This run uses the ASAP7 PDK with modified .lib files. The gates' delay, capacitance and power values were changed, so the results differ from those of the original ASAP7. The other PDK files (.lef, .gds, wire RC) are unchanged.

### config.mk
export PLATFORM = asap7
export DESIGN_NAME = uart_rx_sipo_flat
export DESIGN_NICKNAME = d
export VERILOG_FILES = /design/src/rtl/uart_rx_sipo_if.sv /design/src/rtl/uart_rx_sipo.sv /design/src/flat_wrapper.sv
export SDC_FILE = /design/constraint.sdc
export NUM_CORES = 1
export LEC_CHECK = 0
export ABC_AREA = 1
export BUFFER_PORTS_ARGS = -buffer_cell BUFx2_ASAP7_75t_R
export CAP_MARGIN = 25
export CORE_MARGIN = 1
export CORE_UTILIZATION = 62
export CORNER = WC
export DETAILED_ROUTE_END_ITERATION = 12
export GPL_TIMING_DRIVEN = 0
export PLACE_DENSITY_LB_ADDON = 0.2
export SLEW_MARGIN = 15
export SYNTH_ARGS = -nofsm -noshare
export SYNTH_HDL_FRONTEND = slang
export SYNTH_SLANG_ARGS = --single-unit
export WC_NLDM_LIB_FILES = /design/modified/asap7sc7p5t_AO_RVT_SS_nldm_211120.lib /design/modified/asap7sc7p5t_INVBUF_RVT_SS_nldm_220122.lib /design/modified/asap7sc7p5t_OA_RVT_SS_nldm_211120.lib /design/modified/asap7sc7p5t_SIMPLE_RVT_SS_nldm_211120.lib /design/modified/asap7sc7p5t_SEQ_RVT_SS_nldm_220123.lib
### constraint.sdc
# times in ps, capacitances in fF
create_clock -name clk -period 1255 [get_ports clk]
set_clock_uncertainty 10 [all_clocks]
set_input_delay 125.5 -clock clk [delete_from_list [all_inputs] [get_ports clk]]
set_output_delay 125.5 -clock clk [all_outputs]
set_load 3 [all_outputs]
### src/rtl/uart_rx_sipo_if.sv
// rtl/uart_rx_sipo_if.sv - serial line and parallel byte bundle for the 8N1 receiver
//
// Signals:
//   rxd         serial line into the receiver, idles high
//   data_out    last byte received with a good stop bit
//   data_valid  one-cycle strobe when data_out updates
//   frame_err   one-cycle strobe when a stop bit is sampled low
//   busy        receiver is inside a frame
// Modports:
//   master  the receiver (consumes rxd, drives the byte side)
//   slave   the pin driver / byte consumer
interface uart_rx_sipo_if;
    logic       rxd;
    logic [7:0] data_out;
    logic       data_valid;
    logic       frame_err;
    logic       busy;

    modport master (
        input  rxd,
        output data_out,
        output data_valid,
        output frame_err,
        output busy
    );

    modport slave (
        output rxd,
        input  data_out,
        input  data_valid,
        input  frame_err,
        input  busy
    );
endinterface

### src/rtl/uart_rx_sipo.sv
// rtl/uart_rx_sipo.sv - 8N1 UART receive deserializer with midpoint sampling
//
// Ports:
//   clk   system clock, rising edge
//   rst   synchronous active-low reset
//   bus   uart_rx_sipo_if.master: rxd in; data_out, data_valid, frame_err, busy out
// Parameter:
//   CLKS_PER_BIT  clocks per bit period, even and >= 4
module uart_rx_sipo #(
    parameter int CLKS_PER_BIT = 16
) (
    input  logic          clk,
    input  logic          rst,
    uart_rx_sipo_if.master bus
);

    localparam int CW = (CLKS_PER_BIT > 2) ? $clog2(CLKS_PER_BIT) : 1;
    localparam logic [CW-1:0] HALF_M1 = CW'(CLKS_PER_BIT / 2 - 1);
    localparam logic [CW-1:0] FULL_M1 = CW'(CLKS_PER_BIT - 1);

    typedef enum logic [1:0] {
        IDLE  = 2'd0,
        START = 2'd1,
        DATA  = 2'd2,
        STOP  = 2'd3
    } state_t;

    state_t        state, state_nx;
    logic          s1, rx_s;
    logic [CW-1:0] cnt, cnt_nx;
    logic [2:0]    bit_idx, bit_idx_nx;
    logic [7:0]    shift, shift_nx;
    logic          armed, armed_nx;
    logic [7:0]    data_q, data_nx;
    logic          valid_q, valid_nx;
    logic          err_q, err_nx;

    // Two-flop synchronizer; resets to the idle (high) line level so a
    // reset never looks like a falling start edge.
    always_ff @(posedge clk) begin
        if (!rst) begin
            s1   <= 1'b1;
            rx_s <= 1'b1;
        end else begin
            s1   <= bus.rxd;
            rx_s <= s1;
        end
    end

    always_ff @(posedge clk) begin
        if (!rst) begin
            state   <= IDLE;
            cnt     <= '0;
            bit_idx <= 3'd0;
            shift   <= 8'h00;
            armed   <= 1'b0;
            data_q  <= 8'h00;
            valid_q <= 1'b0;
            err_q   <= 1'b0;
        end else begin
            state   <= state_nx;
            cnt     <= cnt_nx;
            bit_idx <= bit_idx_nx;
            shift   <= shift_nx;
            armed   <= armed_nx;
            data_q  <= data_nx;
            valid_q <= valid_nx;
            err_q   <= err_nx;
        end
    end

    always_comb begin
        state_nx   = state;
        cnt_nx     = cnt;
        bit_idx_nx = bit_idx;
        shift_nx   = shift;
        armed_nx   = armed;
        data_nx    = data_q;
        valid_nx   = 1'b0;
        err_nx     = 1'b0;

        case (state)
            IDLE: begin
                // Arming needs a high line first, so a held-low break
                // after a frame error cannot start a new frame.
                if (rx_s) begin
                    armed_nx = 1'b1;
                end else if (armed) begin
                    state_nx = START;
                    cnt_nx   = '0;
                    armed_nx = 1'b0;
                end
            end

            START: begin
                if (cnt == HALF_M1) begin
                    cnt_nx = '0;
                    if (!rx_s) begin
                        state_nx   = DATA;
                        bit_idx_nx = 3'd0;
                    end else begin
                        // Line went back high before mid-start: glitch.
                        state_nx = IDLE;
                    end
                end else begin
                    cnt_nx = cnt + 1'b1;
                end
            end

            DATA: begin
                if (cnt == FULL_M1) begin
                    cnt_nx            = '0;
                    shift_nx[bit_idx] = rx_s;
                    if (bit_idx == 3'd7) begin
                        state_nx = STOP;
                    end else begin
                        bit_idx_nx = bit_idx + 3'd1;
                    end
                end else begin
                    cnt_nx = cnt + 1'b1;
                end
            end

            STOP: begin
                if (cnt == FULL_M1) begin
                    cnt_nx   = '0;
                    state_nx = IDLE;
                    if (rx_s) begin
                        data_nx  = shift;
                        valid_nx = 1'b1;
                    end else begin
                        err_nx = 1'b1;
                    end
                end else begin
                    cnt_nx = cnt + 1'b1;
                end
            end

            default: begin
                state_nx = IDLE;
                cnt_nx   = '0;
            end
        endcase
    end

    assign bus.data_out   = data_q;
    assign bus.data_valid = valid_q;
    assign bus.frame_err  = err_q;
    assign bus.busy       = (state != IDLE);

endmodule

### src/flat_wrapper.sv
// flat-port wrapper written by rule: the top's interface ports become plain ports
module uart_rx_sipo_flat 
#(
    parameter int CLKS_PER_BIT = 16
)
  (clk, rst, bus_rxd, bus_data_out, bus_data_valid, bus_frame_err, bus_busy);
  uart_rx_sipo_if bus_i ();
  input  logic clk;
  input  logic rst;
  input wire logic [$bits(bus_i.rxd)-1:0] bus_rxd;
  output wire logic [$bits(bus_i.data_out)-1:0] bus_data_out;
  output wire logic [$bits(bus_i.data_valid)-1:0] bus_data_valid;
  output wire logic [$bits(bus_i.frame_err)-1:0] bus_frame_err;
  output wire logic [$bits(bus_i.busy)-1:0] bus_busy;
  assign bus_i.rxd = bus_rxd;
  assign bus_data_out = bus_i.data_out;
  assign bus_data_valid = bus_i.data_valid;
  assign bus_frame_err = bus_i.frame_err;
  assign bus_busy = bus_i.busy;
  uart_rx_sipo #(.CLKS_PER_BIT(CLKS_PER_BIT)) u_core (.clk(clk), .rst(rst), .bus(bus_i));
endmodule
### asap7_excerpts/config.mk
# From asap7/config.mk (excerpt)
# A value set with ?= is a default, which the design's own settings replace.
export DONT_USE_CELLS          = *x1p*_ASAP7* *xp*_ASAP7*
export DONT_USE_CELLS          += SDF* ICG*
export MIN_ROUTING_LAYER       ?= M2
export MIN_CLK_ROUTING_LAYER   ?= M4
export MAX_ROUTING_LAYER       ?= M7
### asap7_excerpts/tech.lef
# From asap7/lef/asap7_tech_1x_201209.lef (excerpt)
LAYER M2
  TYPE ROUTING ;
  DIRECTION HORIZONTAL ;
  WIDTH 0.018 ;
  PITCH 0.045 0.036 ;
END M2
LAYER M3
  TYPE ROUTING ;
  DIRECTION VERTICAL ;
  PITCH 0.036 ;
  WIDTH 0.018 ;
END M3
LAYER M4
  TYPE ROUTING ;
  DIRECTION HORIZONTAL ;
  PITCH 0.048 ;
  WIDTH 0.024 ;
END M4
LAYER M5
  TYPE ROUTING ;
  DIRECTION VERTICAL ;
  PITCH 0.048 ;
  WIDTH 0.024 ;
END M5
LAYER M6
  TYPE ROUTING ;
  DIRECTION HORIZONTAL ;
  PITCH 0.064 ;
  WIDTH 0.032 ;
END M6
LAYER M7
  TYPE ROUTING ;
  DIRECTION VERTICAL ;
  PITCH 0.064 ;
  WIDTH 0.032 ;
  TYPE ROUTING ;
  DIRECTION VERTICAL ;
END M7
# From asap7/lef/asap7sc7p5t_28_R_1x_220121a.lef (excerpt)
SITE asap7sc7p5t
  CLASS CORE ;
  SIZE 0.054 BY 0.270 ;
END asap7sc7p5t
### asap7_excerpts/setRC.tcl
# From asap7/setRC.tcl (excerpt)
# kohm/um and fF/um, for estimates until the routed wires are extracted.
set_layer_rc -layer M2 -resistance 4.62311E-02 -capacitance 1.84542E-01
set_layer_rc -layer M3 -resistance 3.63251E-02 -capacitance 1.53955E-01
set_layer_rc -layer M4 -resistance 2.03083E-02 -capacitance 1.89434E-01
set_layer_rc -layer M5 -resistance 1.93005E-02 -capacitance 1.71593E-01
set_layer_rc -layer M6 -resistance 1.18619E-02 -capacitance 1.76146E-01
set_layer_rc -layer M7 -resistance 1.25311E-02 -capacitance 1.47030E-01
set_wire_rc -signal -resistance 3.23151E-02 -capacitance 1.73323E-01
set_wire_rc -clock -resistance 5.13971E-02 -capacitance 1.44549E-01
### asap7_excerpts/modified/cells.lib
/* modified .lib (not the original values) */
/* Excerpt of the modified library that the flow read. It holds, for a selection of cell families,
   the type with the most total area after synthesis of the first run. Some cells of the worst setup
   path after synthesis of the first run are included. Delay tables are given for some arcs of that
   path, cut to the rows and columns near its slews and loads. Further tables are examples, with
   their first few index points only. All files have the units and conditions of the first. Other
   cells, attributes and tables are omitted. */
/* /design/modified/asap7sc7p5t_AO_RVT_SS_nldm_211120.lib (modified) */
library (asap7sc7p5t_AO_RVT_SS_nldm_211120) {
  delay_model : table_lookup;
  capacitive_load_unit (1,ff);
  leakage_power_unit : "1pW";
  time_unit : "1ps";
  voltage_unit : "1V";
  nom_voltage : 0.63;
  lu_table_template (delay_template_7x7_x1) {
    variable_1 : input_net_transition;
    variable_2 : total_output_net_capacitance;
  }
  cell (AO21x1_ASAP7_75t_R) {
    area : 0.08748;
    leakage_power () {
      value : 2505.04;
    }
    pin (Y) {
      direction : output;
      function : "(A1 * A2) + (B)";
      max_capacitance : 46.08;
      timing () {
        related_pin : "A1";
        timing_sense : positive_unate;
        timing_type : combinational;
        cell_rise (delay_template_7x7_x1) {
          index_1 ("5, 10, 20");
          index_2 ("0.72, 1.44");
          values ( \
            "44.1547, 53.5505", \
            "46.4143, 55.8157", \
            "50.7845, 60.1245" \
          );
        }
      }
    }
    pin (A1) {
      direction : input;
      capacitance : 0.488781;
    }
    pin (A2) {
      direction : input;
      capacitance : 0.501839;
    }
    pin (B) {
      direction : input;
      capacitance : 0.502684;
    }
  }
}
/* /design/modified/asap7sc7p5t_INVBUF_RVT_SS_nldm_220122.lib (modified) */
library (asap7sc7p5t_INVBUF_RVT_SS_nldm_211120) {
  lu_table_template (delay_template_7x7_x1) {
    variable_1 : input_net_transition;
    variable_2 : total_output_net_capacitance;
  }
  cell (BUFx3_ASAP7_75t_R) {
    area : 0.08748;
    pin (Y) {
      direction : output;
      function : "A";
      max_capacitance : 92.16;
      timing () {
        related_pin : "A";
        timing_sense : positive_unate;
        timing_type : combinational;
        cell_fall (delay_template_7x7_x1) {
          index_1 ("40, 80, 160");
          index_2 ("2.88, 5.76");
          values ( \
            "59.7969, 68.1965", \
            "75.9545, 84.7219", \
            "96.9739, 106.583" \
          );
        }
      }
    }
    pin (A) {
      direction : input;
      capacitance : 0.499551;
    }
  }
  cell (BUFx6f_ASAP7_75t_R) {
    area : 0.1458;
    leakage_power () {
      value : 8033.95;
    }
    pin (Y) {
      direction : output;
      function : "A";
      max_capacitance : 184.32;
    }
    pin (A) {
      direction : input;
      capacitance : 0.951354;
    }
  }
  cell (INVx1_ASAP7_75t_R) {
    area : 0.04374;
    leakage_power () {
      value : 693.015;
    }
    pin (Y) {
      direction : output;
      function : "!A";
      max_capacitance : 46.08;
      timing () {
        related_pin : "A";
        timing_sense : negative_unate;
        timing_type : combinational;
        cell_fall (delay_template_7x7_x1) {
          index_1 ("40, 80");
          index_2 ("0.72, 1.44");
          values ( \
            "23.5314, 30.8289", \
            "31.7342, 42.2539" \
          );
        }
      }
    }
    pin (A) {
      direction : input;
      capacitance : 0.630855;
    }
  }
}
/* /design/modified/asap7sc7p5t_OA_RVT_SS_nldm_211120.lib (modified) */
library (asap7sc7p5t_OA_RVT_SS_nldm_211120) {
  lu_table_template (delay_template_7x7_x1) {
    variable_1 : input_net_transition;
    variable_2 : total_output_net_capacitance;
  }
  power_lut_template (power_template_7x7_x1) {
    variable_1 : input_transition_time;
    variable_2 : total_output_net_capacitance;
  }
  cell (OAI21x1_ASAP7_75t_R) {
    area : 0.11664;
    leakage_power () {
      value : 1871.03;
    }
    pin (Y) {
      direction : output;
      function : "(!A1 * !A2) + (!B)";
      max_capacitance : 46.08;
      timing () {
        related_pin : "A2";
        timing_sense : negative_unate;
        timing_type : combinational;
        cell_rise (delay_template_7x7_x1) {
          index_1 ("10, 20, 40, 80");
          index_2 ("0.72, 1.44");
          values ( \
            "20.6304, 26.4545", \
            "23.8304, 29.6832", \
            "29.0002, 35.6191", \
            "35.94, 44.2882" \
          );
        }
      }
      internal_power () {
        related_pin : "B";
        when : "(!A1 * A2)";
        rise_power (power_template_7x7_x1) {
          index_1 ("5, 10");
          index_2 ("0.72, 1.44, 2.88");
          values ( \
            "0.314979, 0.31892, 0.322378", \
            "0.30938, 0.313313, 0.318888" \
          );
        }
      }
    }
    pin (A1) {
      direction : input;
      capacitance : 1.18248;
    }
    pin (A2) {
      direction : input;
      capacitance : 1.00552;
    }
    pin (B) {
      direction : input;
      capacitance : 1.34269;
    }
  }
}
/* /design/modified/asap7sc7p5t_SIMPLE_RVT_SS_nldm_211120.lib (modified) */
library (asap7sc7p5t_SIMPLE_RVT_SS_nldm_211120) {
  lu_table_template (delay_template_7x7_x1) {
    variable_1 : input_net_transition;
    variable_2 : total_output_net_capacitance;
  }
  power_lut_template (power_template_7x7_x1) {
    variable_1 : input_transition_time;
    variable_2 : total_output_net_capacitance;
  }
  cell (AND3x1_ASAP7_75t_R) {
    area : 0.08748;
    leakage_power () {
      value : 1854.59;
    }
    pin (Y) {
      direction : output;
      function : "(A * B * C)";
      max_capacitance : 46.08;
      timing () {
        related_pin : "A";
        timing_sense : positive_unate;
        timing_type : combinational;
        cell_rise (delay_template_7x7_x1) {
          index_1 ("5, 10, 20");
          index_2 ("0.72, 1.44");
          values ( \
            "45.9555, 54.3154", \
            "47.6901, 56.0008", \
            "51.6664, 60.0015" \
          );
        }
      }
    }
    pin (A) {
      direction : input;
      capacitance : 0.477341;
    }
    pin (B) {
      direction : input;
      capacitance : 0.444686;
    }
    pin (C) {
      direction : input;
      capacitance : 0.443998;
    }
  }
  cell (NAND2x1_ASAP7_75t_R) {
    area : 0.08748;
    leakage_power () {
      value : 1570.65;
    }
    pin (Y) {
      direction : output;
      function : "(!A) + (!B)";
      max_capacitance : 46.08;
      timing () {
        related_pin : "B";
        timing_sense : negative_unate;
        timing_type : combinational;
        cell_rise (delay_template_7x7_x1) {
          index_1 ("10, 20, 40, 80");
          index_2 ("0.72, 1.44, 2.88, 5.76");
          values ( \
            "14.6592, 19.859, 29.781, 49.2915", \
            "18.4254, 23.4357, 33.4602, 53.0854", \
            "24.2608, 30.8571, 41.1836, 60.7197", \
            "32.3118, 41.2778, 55.2568, 76.4235" \
          );
        }
      }
      internal_power () {
        related_pin : "B";
        rise_power (power_template_7x7_x1) {
          index_1 ("5, 10");
          index_2 ("0.72, 1.44");
          values ( \
            "0.137802, 0.142113", \
            "0.132143, 0.13754" \
          );
        }
      }
    }
    pin (A) {
      direction : input;
      capacitance : 0.924899;
    }
    pin (B) {
      direction : input;
      capacitance : 0.924444;
    }
  }
  cell (NAND3x1_ASAP7_75t_R) {
    area : 0.16038;
    pin (Y) {
      direction : output;
      function : "(!A) + (!B) + (!C)";
      max_capacitance : 46.08;
      timing () {
        related_pin : "A";
        timing_sense : negative_unate;
        timing_type : combinational;
        cell_fall (delay_template_7x7_x1) {
          index_1 ("40, 80");
          index_2 ("1.44, 2.88");
          values ( \
            "23.7589, 31.8331", \
            "30.1909, 41.1081" \
          );
        }
      }
    }
    pin (A) {
      direction : input;
      capacitance : 1.2053;
    }
    pin (B) {
      direction : input;
      capacitance : 1.17111;
    }
    pin (C) {
      direction : input;
      capacitance : 1.11928;
    }
  }
  cell (NOR2x1_ASAP7_75t_R) {
    area : 0.08748;
    leakage_power () {
      value : 2421.03;
    }
    pin (Y) {
      direction : output;
      function : "(!A * !B)";
      max_capacitance : 46.08;
    }
    pin (A) {
      direction : input;
      capacitance : 0.789772;
    }
    pin (B) {
      direction : input;
      capacitance : 0.802749;
    }
  }
  cell (NOR2x2_ASAP7_75t_R) {
    area : 0.1458;
    pin (Y) {
      direction : output;
      function : "(!A * !B)";
      max_capacitance : 92.16;
      timing () {
        related_pin : "B";
        timing_sense : negative_unate;
        timing_type : combinational;
        cell_rise (delay_template_7x7_x1) {
          index_1 ("20, 40, 80, 160");
          index_2 ("1.44, 2.88, 5.76");
          values ( \
            "28.8531, 37.1609, 53.316", \
            "35.8849, 46.8429, 64.2607", \
            "44.3942, 59.1364, 82.5329", \
            "53.7407, 73.8051, 105.252" \
          );
        }
      }
    }
    pin (A) {
      direction : input;
      capacitance : 1.52051;
    }
    pin (B) {
      direction : input;
      capacitance : 1.61886;
    }
  }
  cell (OR4x1_ASAP7_75t_R) {
    area : 0.10206;
    leakage_power () {
      value : 1497.78;
    }
    pin (Y) {
      direction : output;
      function : "(A) + (B) + (C) + (D)";
      max_capacitance : 46.08;
      timing () {
        related_pin : "A";
        timing_sense : positive_unate;
        timing_type : combinational;
        cell_rise (delay_template_7x7_x1) {
          index_1 ("5, 10, 20");
          index_2 ("0.72, 1.44, 2.88");
          values ( \
            "19.9132, 24.954, 34.6111", \
            "21.849, 26.8907, 36.6004", \
            "25.5014, 30.5536, 40.151" \
          );
        }
      }
    }
    pin (A) {
      direction : input;
      capacitance : 0.45981;
    }
    pin (B) {
      direction : input;
      capacitance : 0.4232;
    }
    pin (C) {
      direction : input;
      capacitance : 0.419858;
    }
    pin (D) {
      direction : input;
      capacitance : 0.435705;
    }
  }
}
/* /design/modified/asap7sc7p5t_SEQ_RVT_SS_nldm_220123.lib (modified) */
library (asap7sc7p5t_SEQ_RVT_SS_nldm_220123) {
  lu_table_template (delay_template_7x7) {
    variable_1 : input_net_transition;
    variable_2 : total_output_net_capacitance;
  }
  power_lut_template (passive_power_template_7x1) {
    variable_1 : input_transition_time;
  }
  cell (DFFHQNx1_ASAP7_75t_R) {
    area : 0.2916;
    leakage_power () {
      value : 6642.79;
    }
    pin (QN) {
      direction : output;
      function : "IQN";
      max_capacitance : 46.08;
      timing () {
        related_pin : "CLK";
        timing_sense : non_unate;
        timing_type : rising_edge;
        cell_fall (delay_template_7x7) {
          index_1 ("5, 10");
          index_2 ("2.88, 5.76");
          values ( \
            "99.3623, 120.306", \
            "101.366, 122.316" \
          );
        }
      }
    }
    pin (CLK) {
      direction : input;
      capacitance : 0.366243;
      internal_power () {
        when : "(!D * !QN)";
        fall_power (passive_power_template_7x1) {
          index_1 ("5, 10");
          values ( \
            "0.424224, 0.422247" \
          );
        }
      }
    }
    pin (D) {
      direction : input;
      capacitance : 0.430275;
    }
    ff (IQN,IQNN) {
      clocked_on : "CLK";
      next_state : "!D";
    }
  }
}
# results with the modified .lib
# [Word level (Yosys, flattened, before mapping)]
# Index checks and enable logic that the tools add are counted.
[word_totals] mem_bits_rw=0 inputBits=3 regBits=30 output_inout_bits=11 memories=0 latchBits=0 word_cells=62 rom_bits=0
[op_classes] bitwise=0 muxes=23 n_addsub=2 order_cmp=2 shifts=0 n_reduce_logical=11 n_eq_ne=14 mul=0 div=0
[ops] op="two-way mux 4 bit" count=4
[ops] op="two-way mux 2 bit" count=7
[ops] op="two-way mux 3 bit" count=4
[ops] op="one-hot mux 4 bit (3 select lines)" count=1
[ops] op="!= test 2 x 1 -> 1 bit (second input constant)" count=5
[ops] op="bitwise mux 8 bit" count=1
[ops] op="one-hot mux 2 bit (4 select lines)" count=1
[ops] op="!= test 2 bit (second input constant)" count=3
[ops] op="one-hot mux 3 bit (2 select lines)" count=1
[ops] op="AND reduction 3 bit" count=2
[ops] op="AND reduction 6 bit" count=1
[ops] op="AND reduction 5 bit" count=1
[ops] op="adder 4 x 1 -> 4 bit (second input constant)" count=1
[ops] op="== test 2 bit (second input constant)" count=2
[ops] op="== test 4 x 3 -> 1 bit (second input constant)" count=1
[ops] op="== test 4 bit (second input constant)" count=1
[ops] op="< comparator 3 x 4 -> 1 bit (second input constant)" count=1
[ops] op="AND reduction 2 bit" count=2
[ops] op="nonzero test 2 bit" count=2
[ops] op="adder 3 x 1 -> 3 bit (second input constant)" count=1
[ops] op="demux 1 bit (select 3 bit)" count=1
[ops] op="== test 3 bit (second input constant)" count=1
[ops] op=">= comparator 3 x 1 -> 1 bit (second input constant)" count=1
[ops] op="two-way mux 1 bit" count=3
[ops] op="other kinds (4)" count=4

# [Depth between registers and ports, before layout]
# Gate-level depths: netlist of the first run.
[depth] depth_word=5 depth_mapped=10 ltp_nobuf=10

# [Least setup slack after synthesis of the first run]
# No wires, ideal clock.
[synth_timing] path_kind="register to register" startpoint="register u_core.cnt[1]" endpoint="register u_core.state[0]" setup_ps=30.9 synth_period_minus_slack_ps=466.6 stages_incl_launch_ff=11 slack_ps=788.4 arrival_ps=425.6 path_buffers=1 cell_sequence="DFFHQNx1 -> NOR2x2 -> NAND3x1 -> BUFx3 -> NAND2x1 -> INVx1 -> OAI21x1 -> NAND2x1 -> INVx1 -> NAND2x1 -> INVx2"
[synth_via] elab_chain_cells=3 elab_cells_between_ends=6 cone_classes="eq/ne (5); reduce/logical (1)"
[synth_rtl] item="from (decl)" line="uart_rx_sipo.sv:30" rtl="logic [CW-1:0] cnt, cnt_nx;"
[synth_rtl] item="from (signal assigned)" line="uart_rx_sipo.sv:62" rtl="cnt <= cnt_nx;"
[synth_rtl] item="== test 4 bit or == test 4 x 3 -> 1 bit (tied branches)" line="uart_rx_sipo.sv:111, uart_rx_sipo.sv:125, uart_rx_sipo.sv:96"
[synth_rtl] item="!= test 2 x 1 -> 1 bit (no source line)"
[synth_rtl] item="AND reduction 6 bit (no source line) (*)"
[synth_rtl] item="to (signal assigned)" line="uart_rx_sipo.sv:61" rtl="state <= state_nx;"
[synth_rtl] item="to (decl)" line="uart_rx_sipo.sv:28" rtl="state_t state, state_nx;"
# Every way passes the cells marked *; elsewhere a longest branch is shown, timed or not.
# A chain may end at the register's enable or synchronous reset.

# [Worst setup path after layout of the first run]
[layout_timing] startpoint="register u_core.state[1]" endpoint="output port bus_busy"
[layout_via] elab_chain_cells=1
[layout_rtl] item="nonzero test 2 bit" line="uart_rx_sipo.sv:149" rtl="assign bus.busy = (state != IDLE);"
[layout_rtl] item="to (decl)" line="flat_wrapper.sv:14" rtl="output wire logic [$bits(bus_i.busy)-1:0] bus_busy;"
# Every way passes these cells.

# [The excerpt's cells in the synthesized netlist of the first run]
[synth_cell_usage] cell_type="DFFHQNx1" count=30 area_um2=8.748
[synth_cell_usage] cell_type="NAND2x1" count=46 area_um2=4.024
[synth_cell_usage] cell_type="OAI21x1" count=22 area_um2=2.566
[synth_cell_usage] cell_type="INVx1" count=46 area_um2=2.012
[synth_cell_usage] cell_type="NAND3x1" count=7 area_um2=1.123
[synth_cell_usage] cell_type="OR4x1" count=7 area_um2=0.714
[synth_cell_usage] cell_type="NOR2x1" count=8 area_um2=0.700
[synth_cell_usage] cell_type="BUFx6f" count=3 area_um2=0.437
[synth_cell_usage] cell_type="AO21x1" count=4 area_um2=0.350
[synth_cell_usage] cell_type="NOR2x2" count=2 area_um2=0.292
[synth_cell_usage] cell_type="AND3x1" count=3 area_um2=0.262
[synth_cell_usage] cell_type="BUFx3" count=2 area_um2=0.175
[synth_cell_usage] cell_type="other types (12)" count=34 area_um2=3.339
[synth_cell_usage] cell_type="total" count=214 area_um2=24.742

# [Slew, load and delay along the worst setup path after synthesis of the first run]
# No wires, ideal clock.
[synth_launch] path_kind="register to register" launch_clock_arrival_ps=0.0
[synth_arcs] cell_type="DFFHQNx1" pins="CLK to QN" edge_in_out="rise to fall" in_slew_ps=0.0 output_load_fF=4.35 arc_delay_ps=108.1 out_arrival_ps=108.1
[synth_arcs] cell_type="NOR2x2" pins="B to Y" edge_in_out="fall to rise" in_slew_ps=75.5 output_load_fF=2.99 arc_delay_ps=58.6 out_arrival_ps=166.7
[synth_arcs] cell_type="NAND3x1" pins="A to Y" edge_in_out="rise to fall" in_slew_ps=77.2 output_load_fF=1.88 arc_delay_ps=33.0 out_arrival_ps=199.7
[synth_arcs] cell_type="BUFx3" pins="A to Y" edge_in_out="fall to fall" in_slew_ps=41.1 output_load_fF=5.04 arc_delay_ps=66.5 out_arrival_ps=266.2
[synth_arcs] cell_type="NAND2x1" pins="B to Y" edge_in_out="fall to rise" in_slew_ps=36.4 output_load_fF=1.80 arc_delay_ps=32.1 out_arrival_ps=298.3
[synth_arcs] cell_type="INVx1" pins="A to Y" edge_in_out="rise to fall" in_slew_ps=47.1 output_load_fF=1.00 arc_delay_ps=28.1 out_arrival_ps=326.4
[synth_arcs] cell_type="OAI21x1" pins="A2 to Y" edge_in_out="fall to rise" in_slew_ps=28.8 output_load_fF=0.92 arc_delay_ps=27.9 out_arrival_ps=354.2
[synth_arcs] cell_type="NAND2x1" pins="B to Y" edge_in_out="rise to fall" in_slew_ps=37.1 output_load_fF=0.63 arc_delay_ps=17.3 out_arrival_ps=371.5
[synth_arcs] cell_type="INVx1" pins="A to Y" edge_in_out="fall to rise" in_slew_ps=19.3 output_load_fF=0.92 arc_delay_ps=21.4 out_arrival_ps=392.9
[synth_arcs] cell_type="NAND2x1" pins="B to Y" edge_in_out="rise to fall" in_slew_ps=25.4 output_load_fF=1.21 arc_delay_ps=18.3 out_arrival_ps=411.2
[synth_arcs] cell_type="INVx2" pins="A to Y" edge_in_out="fall to rise" in_slew_ps=20.4 output_load_fF=0.43 arc_delay_ps=14.4 out_arrival_ps=425.6
[synth_capture] arrival_ps=425.6 t_required_ps=1214.1 slack_ps=788.4

# results with the modified .lib
==> flow_summary.toml, run 1 <==
[outcome]
outcome = "completed"

[worst_setup_path]
required_ps = 1120
reg2reg_depth = 7
cpLargestDelayFamily = "flip-flops"
cp_cell_sequence = "NAND2x2, BUFx2"
slowest_delay_ps = 140
crit_fanout = 5
worstSetupPathType = "register to output pin"
worst-path-buf-inv = 1
endpoint_kind = "output pin"
ff2ff_setup_slack_ps = 747
crit_slowest_cell = "DFFHQNx1"
arrival_ps = 373
reg2reg_to = "u_core.shift[1]"
startpoint_type = "register"
worstReg2RegStart = "u_core.state[1]"

[cts]
htree_levels = 2
cts_setup_buffers = 0
cts.sinks = 30
cts_hold_buf = 0
cts_tree = "done"
cts_buffers = 5
clk_path_buf_depth = 2
clk_latency_ps = 111
path_clk_slew_ps = 57
root_buffer = "BUFx2"
post_cts_resized = 0

[pwr]
p_total_mw = 0.0698
switching_share = 0.405
sequentialPowerShare = 0.378
clkPwrFrac = 0.188
p_int_mw = 0.0411
ir_drop_uv = 1330
p_leak_nw = 501
p_sw_mw = 0.0283
pwr-share-comb = 0.434
power_density_mw_per_mm2 = 2530

[logic_synthesis]
yosys_most_used_dff = "DFFHQNx1"
yosysSeqAreaShare = 0.354
syn_nets = 217
yosys_warnings = 1
synthArstFlopShare = 0
netlist_area_sq_um = 24.7
syn_inst = 214
ys_ff_latch = 30
avgSynthCellArea_sq_um = 0.116
yosys.cell_types.count = 24

[run]
drv_cap = 0

[hold_path]
min_to = "u_core.rx_s"
worstHoldPathCells = 1
min_path_type = "register to register"
min_from = "u_core.s1"

[timing]
fmax_ghz = 1.97
tns_ps = 0
drv_slew = 0
timing.final.crit_share = 0.405
finalSetupViolCount = 0
max-slew-margin-rel = 0.553
rsz0062_at_grt = "no"
hold_viol = 0
tightestPinTransition_ps = 143
fin_crit_ps = 508

[drt]
drt_pre_antenna_iters = 2
ant_nets = 0
route.m4.wl_microns = 28
drt_wl_total_microns = 369
vias = 1595
via_per_inst = 5.70
drc = 0
wl_per_cell_microns = 1.32
drt_iter0_drc = 28
dr_wl_m3_microns = 190
wl_m2_microns = 140

[placed_design]
post_dp_cell_area_sq_um = 27.0
gp_congestion = 0.482
port_buffers = 12
hpwl_microns = 283

[global_routing]
grt_overflow = 0
grt_max_degree = 11
grt_pass1_vias = 1585
track_usage = 0.0744
grt_first_pass_wirelength_microns = 650

[die]
initial_core_util = 0.636
die_h_microns = 8.32
die_w_microns = 8.32
core_sq_um = 38.9
die_area_sq_um = 69.2
num_rows = 23
io_pins = 14

[layout]
diodes = 0
fin_util = 0.710
layout-drive-gt1-share = 0.214
n_fill_cell = 214
fin_area_sq_um = 27.6
layout.nets = 236
syn_to_final_growth_pct = 11.7
-- area by class of cell --
type	instances	area [sq um]	share of cell area
Clock inverter	1	0.0583	0.00211
Inverter	55	2.57	0.0929
Clock buffer	7	0.612	0.0222
Timing Repair Buffer	12	0.875	0.0317
Tap cell	46	1.34	0.0485
Sequential cell	30	8.75	0.317
Multi-Input combinational cell	119	12.2	0.443
Buffer	10	1.20	0.0433
-- synth_stat cells, drive strengths merged, types with 2 or more instances --
library cell	count	share of area
INV	55	0.10
NAND2	51	0.19
DFFHQN	30	0.35
OAI21	22	0.10
BUF	10	0.048
NOR2	10	0.040
NAND3	7	0.045
OR3	7	0.025
OR4	7	0.029
AO21	4	0.014
AND3	3	0.011
AOI21	3	0.014
OR2	2	0.0071
-- power by group through the flow --
stage / Clock, mW / Combinational (mW) / Sequential [mW]
floorplan: 0 / 0.0271 / 0.0271
global placement: 0 / 0.0294 / 0.0272
detailed placement: 0 / 0.0301 / 0.0274
CTS: 0.0133 / 0.0303 / 0.0264
global route: 0.0139 / 0.0317 / 0.0266
finish: 0.0131 / 0.0303 / 0.0264
-- state kept, by name, summed over array words and instances, names as in the netlist --
register               cells
u_core.bus.frame_err       1
u_core.bus.data_valid      1
u_core.bus.data_out        8
u_core.rx_s                1
u_core.shift               8
u_core.cnt                 4
u_core.bit_idx             3
u_core.state               2
u_core.s1                  1
u_core.armed               1
-- cells by family (layout without fill, tap and decap cells) --
group                  count (synthesis)  after routing  share of synthesized area
buffers and inverters                 65             85                      0.152
and+or+nand+nor                       88             88                      0.352
DFF                                   30             30                      0.354
AOI/OAI and AO/OA                     31             31                      0.142
-- per-stage QoR --
| stage | setup slack (ps) | std cells | hold WS, ps |
|---|---|---|---|
| global placement | 769 | 272 | 63.9 |
| finish | 747 | 280 | 66.3 |
| floorplan | 788 | 214 | 63.5 |
| detailed placement | 761 | 272 | 67.5 |
| global route | 728 | 280 | 70.6 |
| CTS | 742 | 280 | 66.8 |
-- placed cells by master (no fill, tap or decap), drive strengths merged, types with 2 or more instances in the layout --
cell    netlist  routed
NAND3         7       7
NAND2        51      51
AND3          3       3
AO21          4       4
OAI21        22      22
INV          55      56
AOI21         3       3
BUF          10      29
DFFHQN       30      30
OR4           7       7
NOR2         10      10
OR3           7       7
OR2           2       2
-- routing by layer --
metal | up-vias | share of wire | global-route usage
M1 | 677 | - | -
M2 | 846 | 0.38 | 0.150
M3 | 60 | 0.51 | 0.157
M4 | 12 | 0.076 | 0.0299
M5 | 0 | 0.027 | 0.0243
M6 | 0 | 0 | 0
M7 | - | 0 | 0
-- worst max path at each step --
stage / slack (ps) / to / from / cells after the start
finish: 747 / bus_busy / u_core.state[1] / 2
CTS: 742 / bus_busy / u_core.state[1] / 2
floorplan: 788 / u_core.state[0] / u_core.cnt[1] / 10
global placement: 769 / u_core.state[0] / u_core.cnt[1] / 10
global route: 728 / bus_busy / u_core.state[0] / 3
detailed placement: 761 / u_core.bus.data_out[7] / u_core.cnt[1] / 9
No activity file was read; power rests on OpenSTA's default activity.
==> run 2: changes to the inputs <==
Settings changed: ABC_AREA 1 to 0, CORE_UTILIZATION 62 to 53.
Clock period 1255 ps to 415 ps, I/O delays scaled along.
# results with the modified .lib
==> flow_summary.toml, run 2 <==
[worst_setup_path]
arrival_ps = 552
crit_fanout = 7
endpoint_kind = "register"
required_ps = 491
ff2ff_setup_slack_ps = -61
startpoint_type = "register"
worstSetupPathType = "register to register"

[drt]
ant_nets = 0
route.m4.wl_microns = 38
wl_m2_microns = 149
drc = 0
vias = 1576
via_per_inst = 6.11
drt_iter0_drc = 37
wl_per_cell_microns = 1.47
drt_pre_antenna_iters = 3
dr_wl_m3_microns = 181
drt_wl_total_microns = 379

[cts]
cts.sinks = 30
path_clk_slew_ps = 59
cts_tree = "done"
clk_path_buf_depth = 2
root_buffer = "BUFx2"
clk_latency_ps = 111
htree_levels = 2
cts_buffers = 5

[logic_synthesis]
syn_nets = 175
synth_area_leader_cell = "DFFHQNx1"
yosys-top-cells-area = "DFFHQNx1 (41%), OA211x2 (8.1%), NAND2x1 (6.5%)"
netlist_area_sq_um = 21.6
ys_ff_latch = 30
yosysSeqAreaShare = 0.405
synth_most_common_cell = "DFFHQNx1"
avgSynthCellArea_sq_um = 0.125
yosys_warnings = 1
yosys_most_used_dff = "DFFHQNx1"
syn_inst = 172
synth_common_cells = "DFFHQNx1 (30), INVx1 (29), NAND2x1 (16)"
netlist.area_leader.share = 0.405
yosys.cell_types.count = 26
synthArstFlopShare = 0

[timing]
fin_crit_ps = 476
tns_ps = -946
rsz0062_at_grt = "yes"
timing.final.crit_share = 1.15
max-slew-margin-rel = 0.670
fmax_ghz = 2.10
layout_setup_ws_ps = -61.0
drv_slew = 0
hold_viol = 0
tightestPinTransition_ps = 105
finalSetupViolCount = 23

[global_routing]
track_usage = 0.0693
grt_first_pass_wirelength_microns = 609
grt_overflow = 0
grt_pass1_vias = 1394
grt_max_degree = 11

[pwr]
clkPwrFrac = 0.327
pwr-share-comb = 0.133
power_density_mw_per_mm2 = 4440
ir_drop_uv = 1700
p_sw_mw = 0.0273
p_int_mw = 0.0931
sequentialPowerShare = 0.539
p_leak_nw = 608
switching_share = 0.226

[die]
core_sq_um = 39.2
die_w_microns = 8.38
die_area_sq_um = 70.2
die_h_microns = 8.38
initial_core_util = 0.550
num_rows = 23
io_pins = 14

[placed_design]
place_ws_ps = -76.6
post_dp_cell_area_sq_um = 23.9
numPlacedInstances = 231
gp_congestion = 0.472
port_buffers = 13
hpwl_microns = 262

[layout]
layout-drive-gt1-share = 0.443
n_fill_cell = 196
diodes = 0
fin_area_sq_um = 27.2
fin_cells = 258
mostFrequentLayoutCells = "DFFHQNx1 (30), INVx1 (26), BUFx2 (24)"
syn_to_final_growth_pct = 26.2
layout.nets = 214
final_common_cell = "DFFHQNx1"

[hold_path]
min_path_type = "input port to register"

[run]
drv_cap = 0

[outcome]
failed_checks = "negative setup slack"
outcome = "complete, but fails checks"
run 2: cells by family (layout without fill, tap and decap cells):
kind of cell / Yosys count / in the layout / share of synthesized area
compound gates: 36 / 36 / 0.178
buf+inv: 44 / 84 / 0.143
flops: 30 / 30 / 0.405
simple gates: 62 / 62 / 0.273
run 2: routing by layer:
metal	part of all wire	GRT usage
M2	0.39	0.157
M3	0.48	0.130
M4	0.10	0.0270
M5	0.029	0.0271
M6	0	0
M7	0	0
run 2: path summary, 6_finish.rpt:
| path | endpoint | cells after the start | start |
|---|---|---|---|
| setup / recovery | u_core.bus.data_out[4] | 6 | u_core.cnt[2] |
| hold / removal | u_core.s1 | 4 | bus_rxd |
| setup reg to reg | u_core.bus.data_out[4] | 6 | u_core.cnt[2] |
| hold reg to reg | u_core.rx_s | 1 | u_core.s1 |
run 2: worst max-delay path, cell delays in order (launching register included):
cell and delay (ps):
DFFHQNx1 99, BUFx6f 57, OR4x1 78, OR3x2 81, BUFx12f 56, NAND2x1 17, OA211x2 51
run 2: power groups by stage:
stage          combinational (mW)  clock, mW  sequential [mW]
4_1_cts                    0.0154     0.0397           0.0650
3_5_place_dp               0.0113          0           0.0678
6_report                   0.0161     0.0396           0.0653
3_3_place_gp               0.0112          0           0.0677
2_1_floorplan             0.00968          0           0.0677
5_1_grt                    0.0166     0.0419           0.0654
run 2: through the flow:
| step | util | hold slack, ps | power [mW] |
|---|---|---|---|
| finish | 0.694 | 36.9 | 0.121 |
| global route | 0.694 | 31.8 | 0.124 |
| CTS | 0.670 | 36.3 | 0.120 |
| detailed placement | 0.610 | 64.5 | 0.0791 |
| global placement | 0.610 | 65.8 | 0.0789 |
| floorplan | - | 63.5 | 0.0774 |
run 2: area by class of cell:
cell class,instances,area (sq um),share of cell area
clock inverter,1,0.0583,0.00214
clock buffer,7,0.612,0.0225
timing repair buffer,35,3.53,0.130
buffer,12,1.46,0.0535
multi-input combinational,98,10.2,0.374
inverter,29,1.31,0.0482
tap,46,1.34,0.0493
sequential,30,8.75,0.321
run 2: repair_timing:
item	4_1_cts	5_1_grt
setup buffers	8	11
hold buffers	1	0
cloned	1	1
gates resized for setup	17	7
endpoints found under the hold margin	1	0
endpoints found under the setup margin	24	27
pin swaps	29	11
